$ cat config.mk
export PLATFORM = ihp-sg13g2
export DESIGN_NAME = uart_rx
export DESIGN_NICKNAME = d
export VERILOG_FILES = /design/src/rtl/uart_rx.sv
export SDC_FILE = /design/constraint.sdc
export NUM_CORES = 1
export LEC_CHECK = 0
export BUFFER_PORTS_ARGS = -buffer_cell sg13g2_buf_2
export CORE_UTILIZATION = 25
export CTS_CLUSTER_DIAMETER = 60
export DETAILED_ROUTE_END_ITERATION = 16
export GPL_ROUTABILITY_DRIVEN = 0
export SETUP_SLACK_MARGIN = 0.3
export SLEW_MARGIN = 20
export SYNTH_ARGS = -nofsm -noshare
export SYNTH_HDL_FRONTEND = slang
export SYNTH_SLANG_ARGS = --single-unit
$ cat constraint.sdc
create_clock -name clk -period 2 [get_ports clk]
set_input_delay 0.3 -clock clk [delete_from_list [all_inputs] [get_ports clk]]
set_output_delay 0.3 -clock clk [all_outputs]
set_load 0.05 [all_outputs]
$ cat src/rtl/uart_rx.sv
// rtl/uart_rx.sv - 8N1 serial receiver with byte strobe, framing error strobe and link activity LED
// Mid-bit sampling from a single down-counter; link LED held for LINKTIME clocks after each byte.
module uart_rx #(
  parameter int OSCRATE  = 12_000_000,
  parameter int BAUDRATE = 9600,
  parameter int LINKTIME = 1_200_000
) (
  input  logic       clk,
  input  logic       rst,
  input  logic       rx,
  output logic [7:0] data,
  output logic       valid,
  output logic       frame_err,
  output logic       link
);

  localparam int DIV  = OSCRATE / BAUDRATE;
  localparam int HALF = DIV / 2;
  localparam int CW   = $clog2(DIV);
  localparam int LW   = $clog2(LINKTIME + 1);

  generate
    if (DIV < 4) begin : g_div_check
      $error("uart_rx: OSCRATE/BAUDRATE must be at least 4");
    end
  endgenerate

  localparam logic [2:0] WAIT_IDLE = 3'd0;
  localparam logic [2:0] IDLE      = 3'd1;
  localparam logic [2:0] START     = 3'd2;
  localparam logic [2:0] DATA      = 3'd3;
  localparam logic [2:0] STOP      = 3'd4;

  logic          rx_m;
  logic          rx_s;
  logic [1:0]    sync_ok;
  logic [2:0]    state;
  logic [CW-1:0] bit_cnt;
  logic [2:0]    bit_idx;
  logic [7:0]    shift;
  logic [LW-1:0] link_cnt;
  logic          sample;

  assign sample = (bit_cnt == '0);

  // sync_ok marks when rx_s reflects the real pin rather than the reset value of the
  // synchronizer, so a line held low through reset is not mistaken for idle.
  always_ff @(posedge clk) begin
    if (rst) begin
      rx_m    <= 1'b1;
      rx_s    <= 1'b1;
      sync_ok <= 2'b00;
    end else begin
      rx_m    <= rx;
      rx_s    <= rx_m;
      sync_ok <= {sync_ok[0], 1'b1};
    end
  end

  always_ff @(posedge clk) begin
    if (rst) begin
      state     <= WAIT_IDLE;
      bit_cnt   <= '0;
      bit_idx   <= '0;
      shift     <= '0;
      data      <= '0;
      valid     <= 1'b0;
      frame_err <= 1'b0;
    end else begin
      valid     <= 1'b0;
      frame_err <= 1'b0;
      if (state == START || state == DATA || state == STOP) begin
        bit_cnt <= sample ? CW'(DIV - 1) : bit_cnt - 1'b1;
      end
      case (state)
        WAIT_IDLE: begin
          if (sync_ok[1] && rx_s) state <= IDLE;
        end
        IDLE: begin
          if (!rx_s) begin
            state   <= START;
            bit_cnt <= CW'(HALF - 1);
          end
        end
        START: begin
          if (sample) begin
            if (rx_s) begin
              state <= IDLE;
            end else begin
              state   <= DATA;
              bit_idx <= '0;
            end
          end
        end
        DATA: begin
          if (sample) begin
            shift   <= {rx_s, shift[7:1]};
            bit_idx <= bit_idx + 1'b1;
            if (bit_idx == 3'd7) state <= STOP;
          end
        end
        STOP: begin
          if (sample) begin
            if (rx_s) begin
              data  <= shift;
              valid <= 1'b1;
              state <= IDLE;
            end else begin
              frame_err <= 1'b1;
              state     <= WAIT_IDLE;
            end
          end
        end
        default: state <= WAIT_IDLE;
      endcase
    end
  end

  // link is registered off the counter so it rises the cycle after valid and
  // stays high for exactly LINKTIME cycles.
  always_ff @(posedge clk) begin
    if (rst) begin
      link_cnt <= '0;
      link     <= 1'b0;
    end else if (valid) begin
      link_cnt <= LW'(LINKTIME - 1);
      link     <= 1'b1;
    end else begin
      link <= (link_cnt != '0);
      if (link_cnt != '0) link_cnt <= link_cnt - 1'b1;
    end
  end

endmodule

==> results.txt, run 1 <==
final WL - 7.88 mm
critical path type - reg -> reg
worst reg-to-reg path cell count - 5
Static Leakage - 0.930 uW
Peak VDD IR - 5.30 mV
tap cell count - 0
Sw Pwr - 723 uW
Avg WL per Cell - 19.1 um
Cell Area, Synth - 5390 um^2
Die Ht - 182 um
synth warn - 1
routed vias/inst - 5.54
RSZ-0062 raised after global routing - no
PD cells - 577 nW/um^2
worst path required time - 2160 ps
global-route wire length before repair - 13.5 mm
FF-to-FF setup slack - 520 ps
Hold Crit Class - in -> reg
hold_sp - rst
crit path capture type - register
number of global-route vias before repair - 2419
DR vias - 2290
Clock Pin Slew Worst Setup and Hold Paths - 30 ps
Placeable Area - 21000 um^2
count of final setup violators - 0
TritonCTS clock tree - done
clock sink count - 61
Max Clock Freq - 0.678 GHz
Critical Path AT - 1640 ps
total gr overflow - 0
compound-gate portion of the synthesized area - 11.6%
Skew-Pair Late Insertion Delay - 290 ps
Syn Inst Count - 316
Primary FF master, synth - dfrbpq_1
Slew @ Worst Pin - 428 ps
Seq/Total Area, Yosys - 55.4%
Seq pwr share - 47.2%
H-tree levels - 4
# port buffers - 13
Avg Synthesized Cell Area - 17.1 um^2
initial antenna violation count - 0
RR Endpoint - link_cnt[1]
CP cell instances - nor4_1 > nand3_1 > o21ai_1 > xor2_1 > a21oi_1
share of layout cells above drive strength 1 - 9.44%
failing checks - max-fanout violations
Ports - 14
# Post-CTS Setup Buffers - 0
Worst setup SP type - register
1st-pass router iterations - 4
Max Fanout on Critical Path - 6
Worst Skew - 2.60 ps
Worst Hold End - link_cnt[11]
Sw Ratio - 18.6%
DRT iter0 DRCs - 73
Initial Util - 25.7%
Inserted Diodes - 0
post-synthesis xor/xnor area fraction - 3.50%
cell internal pwr - 3160 uW
worst hold slack - 174 ps
Slew HR - 82.9%
Final HPWL DP - 5.82 mm
number of max-cap violations - 0
count of final hold-check violations - 0
Hold Path Depth - 2
Total GRT Usage - 3.53%
status - finished with violations
Critical Path Slowest Stage Cell - nand3_1
multiplexer share of the synthesized area - 1.35%
CP peak stage delay - 340 ps
Setup TNS Final - 0 ps
die area - 33100 um^2
Overall Power - 3890 uW
die extent in x - 182 um
Synth Register Bits - 61
DP Area - 5970 um^2
Post-DRT Antenna Nets - 0
Root Buffer - buf_8
Logic pwr share - 10.8%
layout overhead on the synthesized area - 24.9%
post-synthesis simple-gate area fraction - 24.8%
worst r2r src - link_cnt[17]
period utilisation layout - 73.8%
cts bufs inserted - 17
Core Util, Final - 32.0%
largest family of logic cells by synthesized area - simple AND/OR/NAND/NOR gates
pins over their fanout limit - 1
drt drc - 0
commonest non-fill, non-tap cells in the layout - 61 x dfrbpq_1, 61 x tiehi, 47 x a21oi_1
largest net degree at the start of global routing - 17
max-slew violations - 0
Post-CTS Resized - 0
Final #Nets - 415
library cells used by synthesis - 32
cell area after layout - 6740 um^2
minimum clock period - 1480 ps
CTS Hold Buffers Added - 0
maximum buffer depth of the clock tree - 2
Clock Power Share - 42.0%
row cnt - 38
==> Yosys cell counts, types with 5 or more instances <==
cell,number,area (um^2)
a21oi_1,47,426
and2_1,5,45.4
buf_1,13,94.3
dfrbpq_1,61,2990
inv_1,12,65.3
nand2_1,38,276
nand2b_1,13,118
nand3_1,6,54.4
nand4_1,5,54.4
nor2_1,23,167
nor2b_1,5,45.4
nor3_1,8,72.6
nor4_1,10,109
o21ai_1,18,163
or2_1,8,72.6
xnor2_1,7,102
xor2_1,6,87.1
==> area by class of cell <==
| class | count | area [um^2] |
|---|---|---|
| Timing Repair Buffer | 31 | 250 |
| Sequential cell | 61 | 2990 |
| Clock buffer | 17 | 749 |
| Multi-Input combinational cell | 228 | 2220 |
| Tie cell | 61 | 443 |
| Fill cell | 1367 | 14300 |
| Inverter | 12 | 65.3 |
| Clock inverter | 3 | 16.3 |
==> layer usage <==
| layer | wire length [um] | track usage (%) | vias up | share of wire (%) |
|---|---|---|---|---|
| Metal4 | 88 | 0 | 0 | 1.1 |
| Metal2 | 4340 | 8.65 | 998 | 55 |
| Metal1 | - | - | 1271 | - |
| Metal3 | 3450 | 5.77 | 21 | 44 |
| Metal5 | 0 | 0 | - | 0 |
==> worst max-delay path: cells and delay by family, from the launching register on <==
| family | cells | cell delay (ps) |
|---|---|---|
| compound gates | 2 | 310 |
| xor+xnor | 1 | 150 |
| flops | 1 | 220 |
| simple gates | 2 | 660 |
==> power by group through the flow <==
stage	sequential (uW)	clock [uW]	combinational, uW
2_1_floorplan	1840	0	333
3_3_place_gp	1850	0	409
3_5_place_dp	1850	0	413
4_1_cts	1830	1670	416
5_1_grt	1840	1720	474
6_report	1830	1630	421
==> how the worst max path moves through the flow <==
stage / slack [ps] / endpoint / from / cells past startpoint
after floorplan: 730 / link_cnt[15] / link_cnt[1] / 6
after global placement: 580 / bit_idx[2] / bit_cnt[8] / 7
after detailed placement: 550 / link_cnt[13] / link_cnt[1] / 6
after CTS: 530 / link_cnt[13] / link_cnt[1] / 6
after global routing: 400 / link_cnt[13] / link_cnt[1] / 6
final: 520 / link_cnt[1] / link_cnt[17] / 5
==> cell families (layout without fill, tap and decap cells) <==
group                     count (synthesis)  in the layout
buffers and inverters                    26             63
muxes                                     4              4
AOI/OAI and AO/OA                        68             68
and+or+nand+nor                         143            143
xor gates and xnor gates                 13             13
other                                     1             61
DFF                                      61             61
==> per-stage QoR <==
stage | std cells | worst slack [ps]
finish | 413 | 525
detailed placement | 393 | 549
global route | 413 | 396
global placement | 393 | 581
CTS | 413 | 530
floorplan | 376 | 728
==> sequential cells by signal (all words and copies together) (netlist names), 2 cells and up <==
signal    cells
bit_cnt      11
bit_idx       3
data          8
link_cnt     21
shift         8
state         3
sync_ok       2
Note: power is estimated with default switching activity, not from simulation.
==> run 2, diff against run 1 <==
Settings changed: ABC_AREA set to 1.
Clock period 2 ns to 1.2 ns, I/O delays scaled along.
==> run 2 against run 1 <==
The run still ends with max-fanout violations unresolved. Clock power increased by 77%. Final area grew 16%. Final cell count increased by 24%. Die area is 1.3% lower. Register-to-register slack worse by 430 ps. Critical path depth is 3 higher. Non-clock buffer count is 62 higher. Worst hold slack lost 120 ps. Synthesized cell count increased by 6.6%. Critical path type unchanged. Highest routed layer unchanged.
==> results.txt, run 2 <==
status - finished with violations
failing checks - max-fanout violations
max reg flops - 21
Finished Layout Cells - 513
Die Ht - 181 um
tap cell count - 0
Ports - 14
TritonCTS clock tree - done
Final HPWL DP - 6.04 mm
initial antenna violation count - 0
Avg Synthesized Cell Area - 15.8 um^2
worst reg-to-reg path cell count - 8
Slew @ Worst Pin - 195 ps
WL Metal2 - 5.49 mm
global-route wire length before repair - 15.5 mm
Max Fanout on Critical Path - 5
Worst Hold End - rx_m
Top Metal Used - Metal4
Critical Path AT - 1260 ps
count of final setup violators - 0
Hold Crit Class - in -> reg
Static Leakage - 0.873 uW
total gr overflow - 0
Worst setup SP type - register
die area - 32700 um^2
# port buffers - 13
Metal4 Routed Length - 303 um
worst r2r src - link_cnt[0]
number of max-cap violations - 0
critical path type - reg -> reg
synth warn - 1
Largest Register - link_cnt
maximum buffer depth of the clock tree - 2
Inst Count DP - 425
Avg WL per Cell - 18.4 um
library cells used by synthesis - 30
CP bufs+invs - 2
Final #Nets - 503
share of layout cells above drive strength 1 - 30.4%
Overall Power - 9520 uW
total length of routed Metal3 wires - 3.66 mm
Seq/Total Area, Yosys - 56.3%
count of final hold-check violations - 0
Placeable Area - 20900 um^2
top cells by count, synth - 61 x dfrbpq_1, 50 x a21oi_1, 41 x inv_1, 40 x nand2_1, 32 x nor2_1
Top delay family on crit path - simple AND/OR/NAND/NOR gates
Inserted Diodes - 0
drt drc - 0
RSZ-0062 raised after global routing - yes
RR Endpoint - link_cnt[18]
clock sink count - 61
FILL cells - 1298
Total GRT Usage - 4.11%
Peak VDD IR - 29.6 mV
FF-to-FF setup slack - 100 ps
Syn Inst Count - 337
biggest regs - link_cnt x21, bit_cnt x11
Worst Skew - 2.37 ps
max-slew violations - 0
most numerous cell in the Yosys netlist - dfrbpq_1
CP peak stage delay - 190 ps
routed vias/inst - 5.17
hold_sp - rx
leading area contributor after synthesis - dfrbpq_1
crit path capture type - register
Setup TNS Final - 0 ps
Post-Place Worst Slack - -33.2 ps
DRT iter0 DRCs - 108
number of global-route vias before repair - 2593
Cell Area, Synth - 5310 um^2
CP cell instances - nor3_2 > nand2_2 > nor2_2 > buf_2 > nand3_1 > buf_2 > and2_1 > nor3_2
final WL - 9.45 mm
Skew-Pair Late Insertion Delay - 290 ps
Max Clock Freq - 0.907 GHz
area fraction of the dominant cell type after synthesis - 56.3%
cts bufs inserted - 17
worst setup margin - 97.3 ps
largest net degree at the start of global routing - 17
PD cells - 1220 nW/um^2
layout overhead on the synthesized area - 46.6%
Synth Register Bits - 61
row cnt - 38
die extent in x - 181 um
commonest non-fill, non-tap cell in the layout - buf_1
worst path required time - 1360 ps
minimum clock period - 1100 ps
Slew HR - 92.2%
Post-DRT Antenna Nets - 0
pins over their fanout limit - 1
Critical Path Slowest Stage Cell - dfrbpq_2
commonest non-fill, non-tap cells in the layout - 69 x buf_1, 61 x tiehi, 47 x dfrbpq_1
Core Util, Final - 37.3%
H-tree levels - 4
Primary FF master, synth - dfrbpq_1
Root Buffer - buf_8
Initial Util - 25.4%
period utilisation layout - 91.9%
1st-pass router iterations - 4
Hold Path Depth - 2
Synth area leaders - dfrbpq_1 56%, a21oi_1 8.5%, nand2_1 5.5%, nor2_1 4.4%, inv_1 4.2%
Clock Pin Slew Worst Setup and Hold Paths - 30 ps
DR vias - 2654
run 2: report_power, final:
part	internal, uW	total [uW]	switching, uW
combinational	1400	3050	1650
clock	2110	2890	781
sequential	3380	3580	199
total	6890	9520	2630
run 2: repair_timing:
| item | 4_1_cts | 5_1_grt |
|---|---|---|
| hold buffers | 0 | 0 |
| setup endpoints to repair | 57 | 58 |
| resized for setup | 80 | 30 |
| pin swaps | 36 | 16 |
| setup buffers | 51 | 5 |
run 2: routing by layer:
layer	up-vias	global-route usage (%)
Metal4	0	0
Metal5	-	0
Metal3	65	6.01
Metal2	1159	11.0
Metal1	1430	-
run 2: logic make-up (layout without fill, tap and decap cells):
kind of cell	Yosys count	in the layout	share of synthesized area [%]
xor+xnor	3	3	0.820
buf+inv	52	168	6.32
other cells	1	61	0.137
compound gates	74	74	12.9
flops	61	61	56.3
simple gates	146	146	23.5
run 2: worst max path at each step:
stage | startpoint | end | depth (start not counted)
final | link_cnt[0] | link_cnt[18] | 8
after global routing | bit_cnt[6] | shift[4] | 8
after CTS | bit_cnt[7] | shift[4] | 8
after detailed placement | bit_cnt[8] | data[4] | 9
after global placement | bit_cnt[5] | data[4] | 9
after floorplan | bit_cnt[5] | bit_idx[0] | 8
run 2: metrics by stage:
step	hold slack (ps)	cell area [um^2]
6_report	58.3	7780
5_1_grt	43.5	7780
4_1_cts	42.0	7600
3_5_place_dp	253	6000
3_3_place_gp	250	6000
2_1_floorplan	246	5810
run 2: cell type report:
| class | instances | area [um^2] | area share (%) |
|---|---|---|---|
| flip-flops and latches | 61 | 3010 | 38.7 |
| tie cells | 61 | 443 | 5.69 |
| repair buffers | 93 | 907 | 11.7 |
| inverters | 43 | 272 | 3.50 |
| multi-input cells | 223 | 2290 | 29.5 |
| clock buffers | 29 | 836 | 10.7 |
| clock inverters | 3 | 16.3 | 0.210 |
==> run 3, diff against run 2 <==
Settings changed: ABC_AREA 1 to not set.
==> run 3 against run 2 <==
The run ends with max-fanout violations, negative setup slack unresolved. Worst hold slack got worse by 4.6 ps. Clock power about the same. Routed wire length increased by 3.5%. Setup slack got worse by 110 ps. Clock skew increased by 13 ps. Combinational power decreased by 61%. Register-to-register slack got worse by 110 ps. Critical endpoint is now link_cnt[16]. Count of clock-buffer cells in the layout decreased by 2.
==> results.txt, run 3 (synthesis gave the netlist of run 1 again) <==
status - finished with violations
failing checks - max-fanout violations, negative setup slack
Inst Count DP - 412
hold_sp - rx
Post-DRT Antenna Nets - 0
die extent in x - 182 um
Initial Util - 25.7%
Largest Register - link_cnt
cell internal pwr - 5710 uW
number of global-route vias before repair - 2617
Critical Path AT - 1380 ps
Avg WL per Cell - 20.1 um
total length of routed Metal3 wires - 3.81 mm
Post-Place Worst Slack - -23.4 ps
Slew @ Worst Pin - 236 ps
max-slew violations - 0
worst r2r src - link_cnt[0]
largest net degree at the start of global routing - 17
commonest non-fill, non-tap cells in the layout - 63 x buf_1, 61 x tiehi, 44 x dfrbpq_1
Worst Hold End - rx_m
Inserted Diodes - 0
WL Metal2 - 5.68 mm
Placeable Area - 21000 um^2
Clock Power Share - 40.4%
count of final setup violators - 1
clock sink count - 61
commonest non-fill, non-tap cell in the layout - buf_1
initial antenna violation count - 0
pins over their fanout limit - 1
Sw Pwr - 1430 uW
Root Buffer - buf_8
DRT iter0 DRCs - 131
CP cell instances - nor4_2 > nand4_1 > buf_4 > buf_1 > nor4_2 > mux2_1 > nor2b_1
Worst setup SP type - register
crit path capture type - register
period utilisation layout - 101%
cts bufs inserted - 17
Hold Crit Class - in -> reg
final WL - 9.77 mm
tap cell count - 0
worst path required time - 1370 ps
Worst Skew - 15.2 ps
max reg flops - 21
Final #Nets - 478
Critical Path Slowest Stage Cell - dfrbpq_2
critical path type - reg -> reg
Max Clock Freq - 0.822 GHz
DR vias - 2612
layout overhead on the synthesized area - 48.0%
total gr overflow - 0
share of layout cells above drive strength 1 - 30.5%
Max Fanout on Critical Path - 6
row cnt - 38
Slew HR - 90.6%
Peak VDD IR - 19.1 mV
TritonCTS clock tree - done
number of max-cap violations - 0
count of final hold-check violations - 0
Hold Path Depth - 2
Skew-Pair Late Insertion Delay - 300 ps
RSZ-0062 raised after global routing - yes
most frequent cell on the critical path - nor4_2
worst reg-to-reg path cell count - 7
H-tree levels - 4
Top delay family on crit path - simple AND/OR/NAND/NOR gates
Sw Ratio - 20.0%
Static Leakage - 0.875 uW
routed vias/inst - 5.37
worst setup margin - -16.0 ps
die area - 33100 um^2
Seq pwr share - 42.8%
Logic pwr share - 16.8%
Ports - 14
Finished Layout Cells - 486
CP peak stage delay - 190 ps
FF-to-FF setup slack - -20 ps
# port buffers - 13
maximum buffer depth of the clock tree - 2
1st-pass router iterations - 4
RR Endpoint - link_cnt[16]
minimum clock period - 1220 ps
Clock Pin Slew Worst Setup and Hold Paths - 30 ps
PD cells - 894 nW/um^2
global-route wire length before repair - 15.2 mm
drt drc - 0
Total GRT Usage - 3.98%
Final HPWL DP - 5.95 mm
Metal4 Routed Length - 290 um
biggest regs - link_cnt x21, bit_cnt x11
Die Ht - 182 um
CP bufs+invs - 2
run 3: changes by cell type in the layout (fill, tap and decap cells not counted), moves of 9 or more:
cell     previous run  this run
nor2_2             20         6
nand2_1            26        10
nor3_2             14         5
nor4_2              2        13
inv_1              35        14
nand2_2            19        28
nand3_1            15         6
run 3: cell type report:
cell class / instances / area [um^2]
fill: 1290 / 13000
clock buffer: 27 / 822
clock inverter: 3 / 16.3
tie: 61 / 443
timing repair buffer: 94 / 1050
sequential: 61 / 3020
inverter: 12 / 70.8
multi-input combinational: 228 / 2560
run 3: power by group through the flow:
stage / registers (uW) / logic [uW] / clock network [uW]
final: 3060 / 1200 / 2880
after global routing: 3070 / 1300 / 3030
after CTS: 3050 / 978 / 2930
after detailed placement: 3070 / 771 / 0
after global placement: 3070 / 762 / 0
after floorplan: 3070 / 571 / 0
run 3: worst register-to-register path, delay by kind of cell, from the launching register on:
kind,cells,stage delay (ps)
buf+inv,2,220
flops,1,190
mux,1,190
simple gates,4,490
run 3: how the worst max path moves through the flow:
stage	startpoint	to	depth (start not counted)
global placement	bit_cnt[8]	bit_idx[2]	6
detailed placement	bit_cnt[8]	shift[7]	6
floorplan	link_cnt[0]	link_cnt[13]	6
finish	link_cnt[0]	link_cnt[16]	7
CTS	link_cnt[1]	link_cnt[16]	6
global route	link_cnt[0]	link_cnt[10]	7
run 3: routing by layer:
metal	part of all wire [%]	global-route usage, %
Metal5	0	0
Metal4	3.0	0
Metal3	39	6.22
Metal2	58	10.1
run 3: through the flow:
| stage | utilization, % | setup TNS (ps) | hold slack [ps] | power (uW) | instance area [um^2] |
|---|---|---|---|---|---|
| after global routing | 38.0 | -623 | 38.4 | 7400 | 7980 |
| after floorplan | - | -343 | 246 | 3650 | 5980 |
| after global placement | 30.0 | 0 | 253 | 3830 | 6310 |
| after detailed placement | 30.0 | -45.7 | 252 | 3840 | 6310 |
| after CTS | 36.4 | 0 | 42.1 | 6970 | 7650 |
| final | 38.0 | -16.0 | 53.6 | 7140 | 7980 |
run 3: repair_timing:
item / in CTS / in global routing
hold buffers: 0 / 0
setup buffers: 29 / 15
resized for setup: 47 / 42
pin swaps: 54 / 36
setup endpoints to repair: 58 / 58
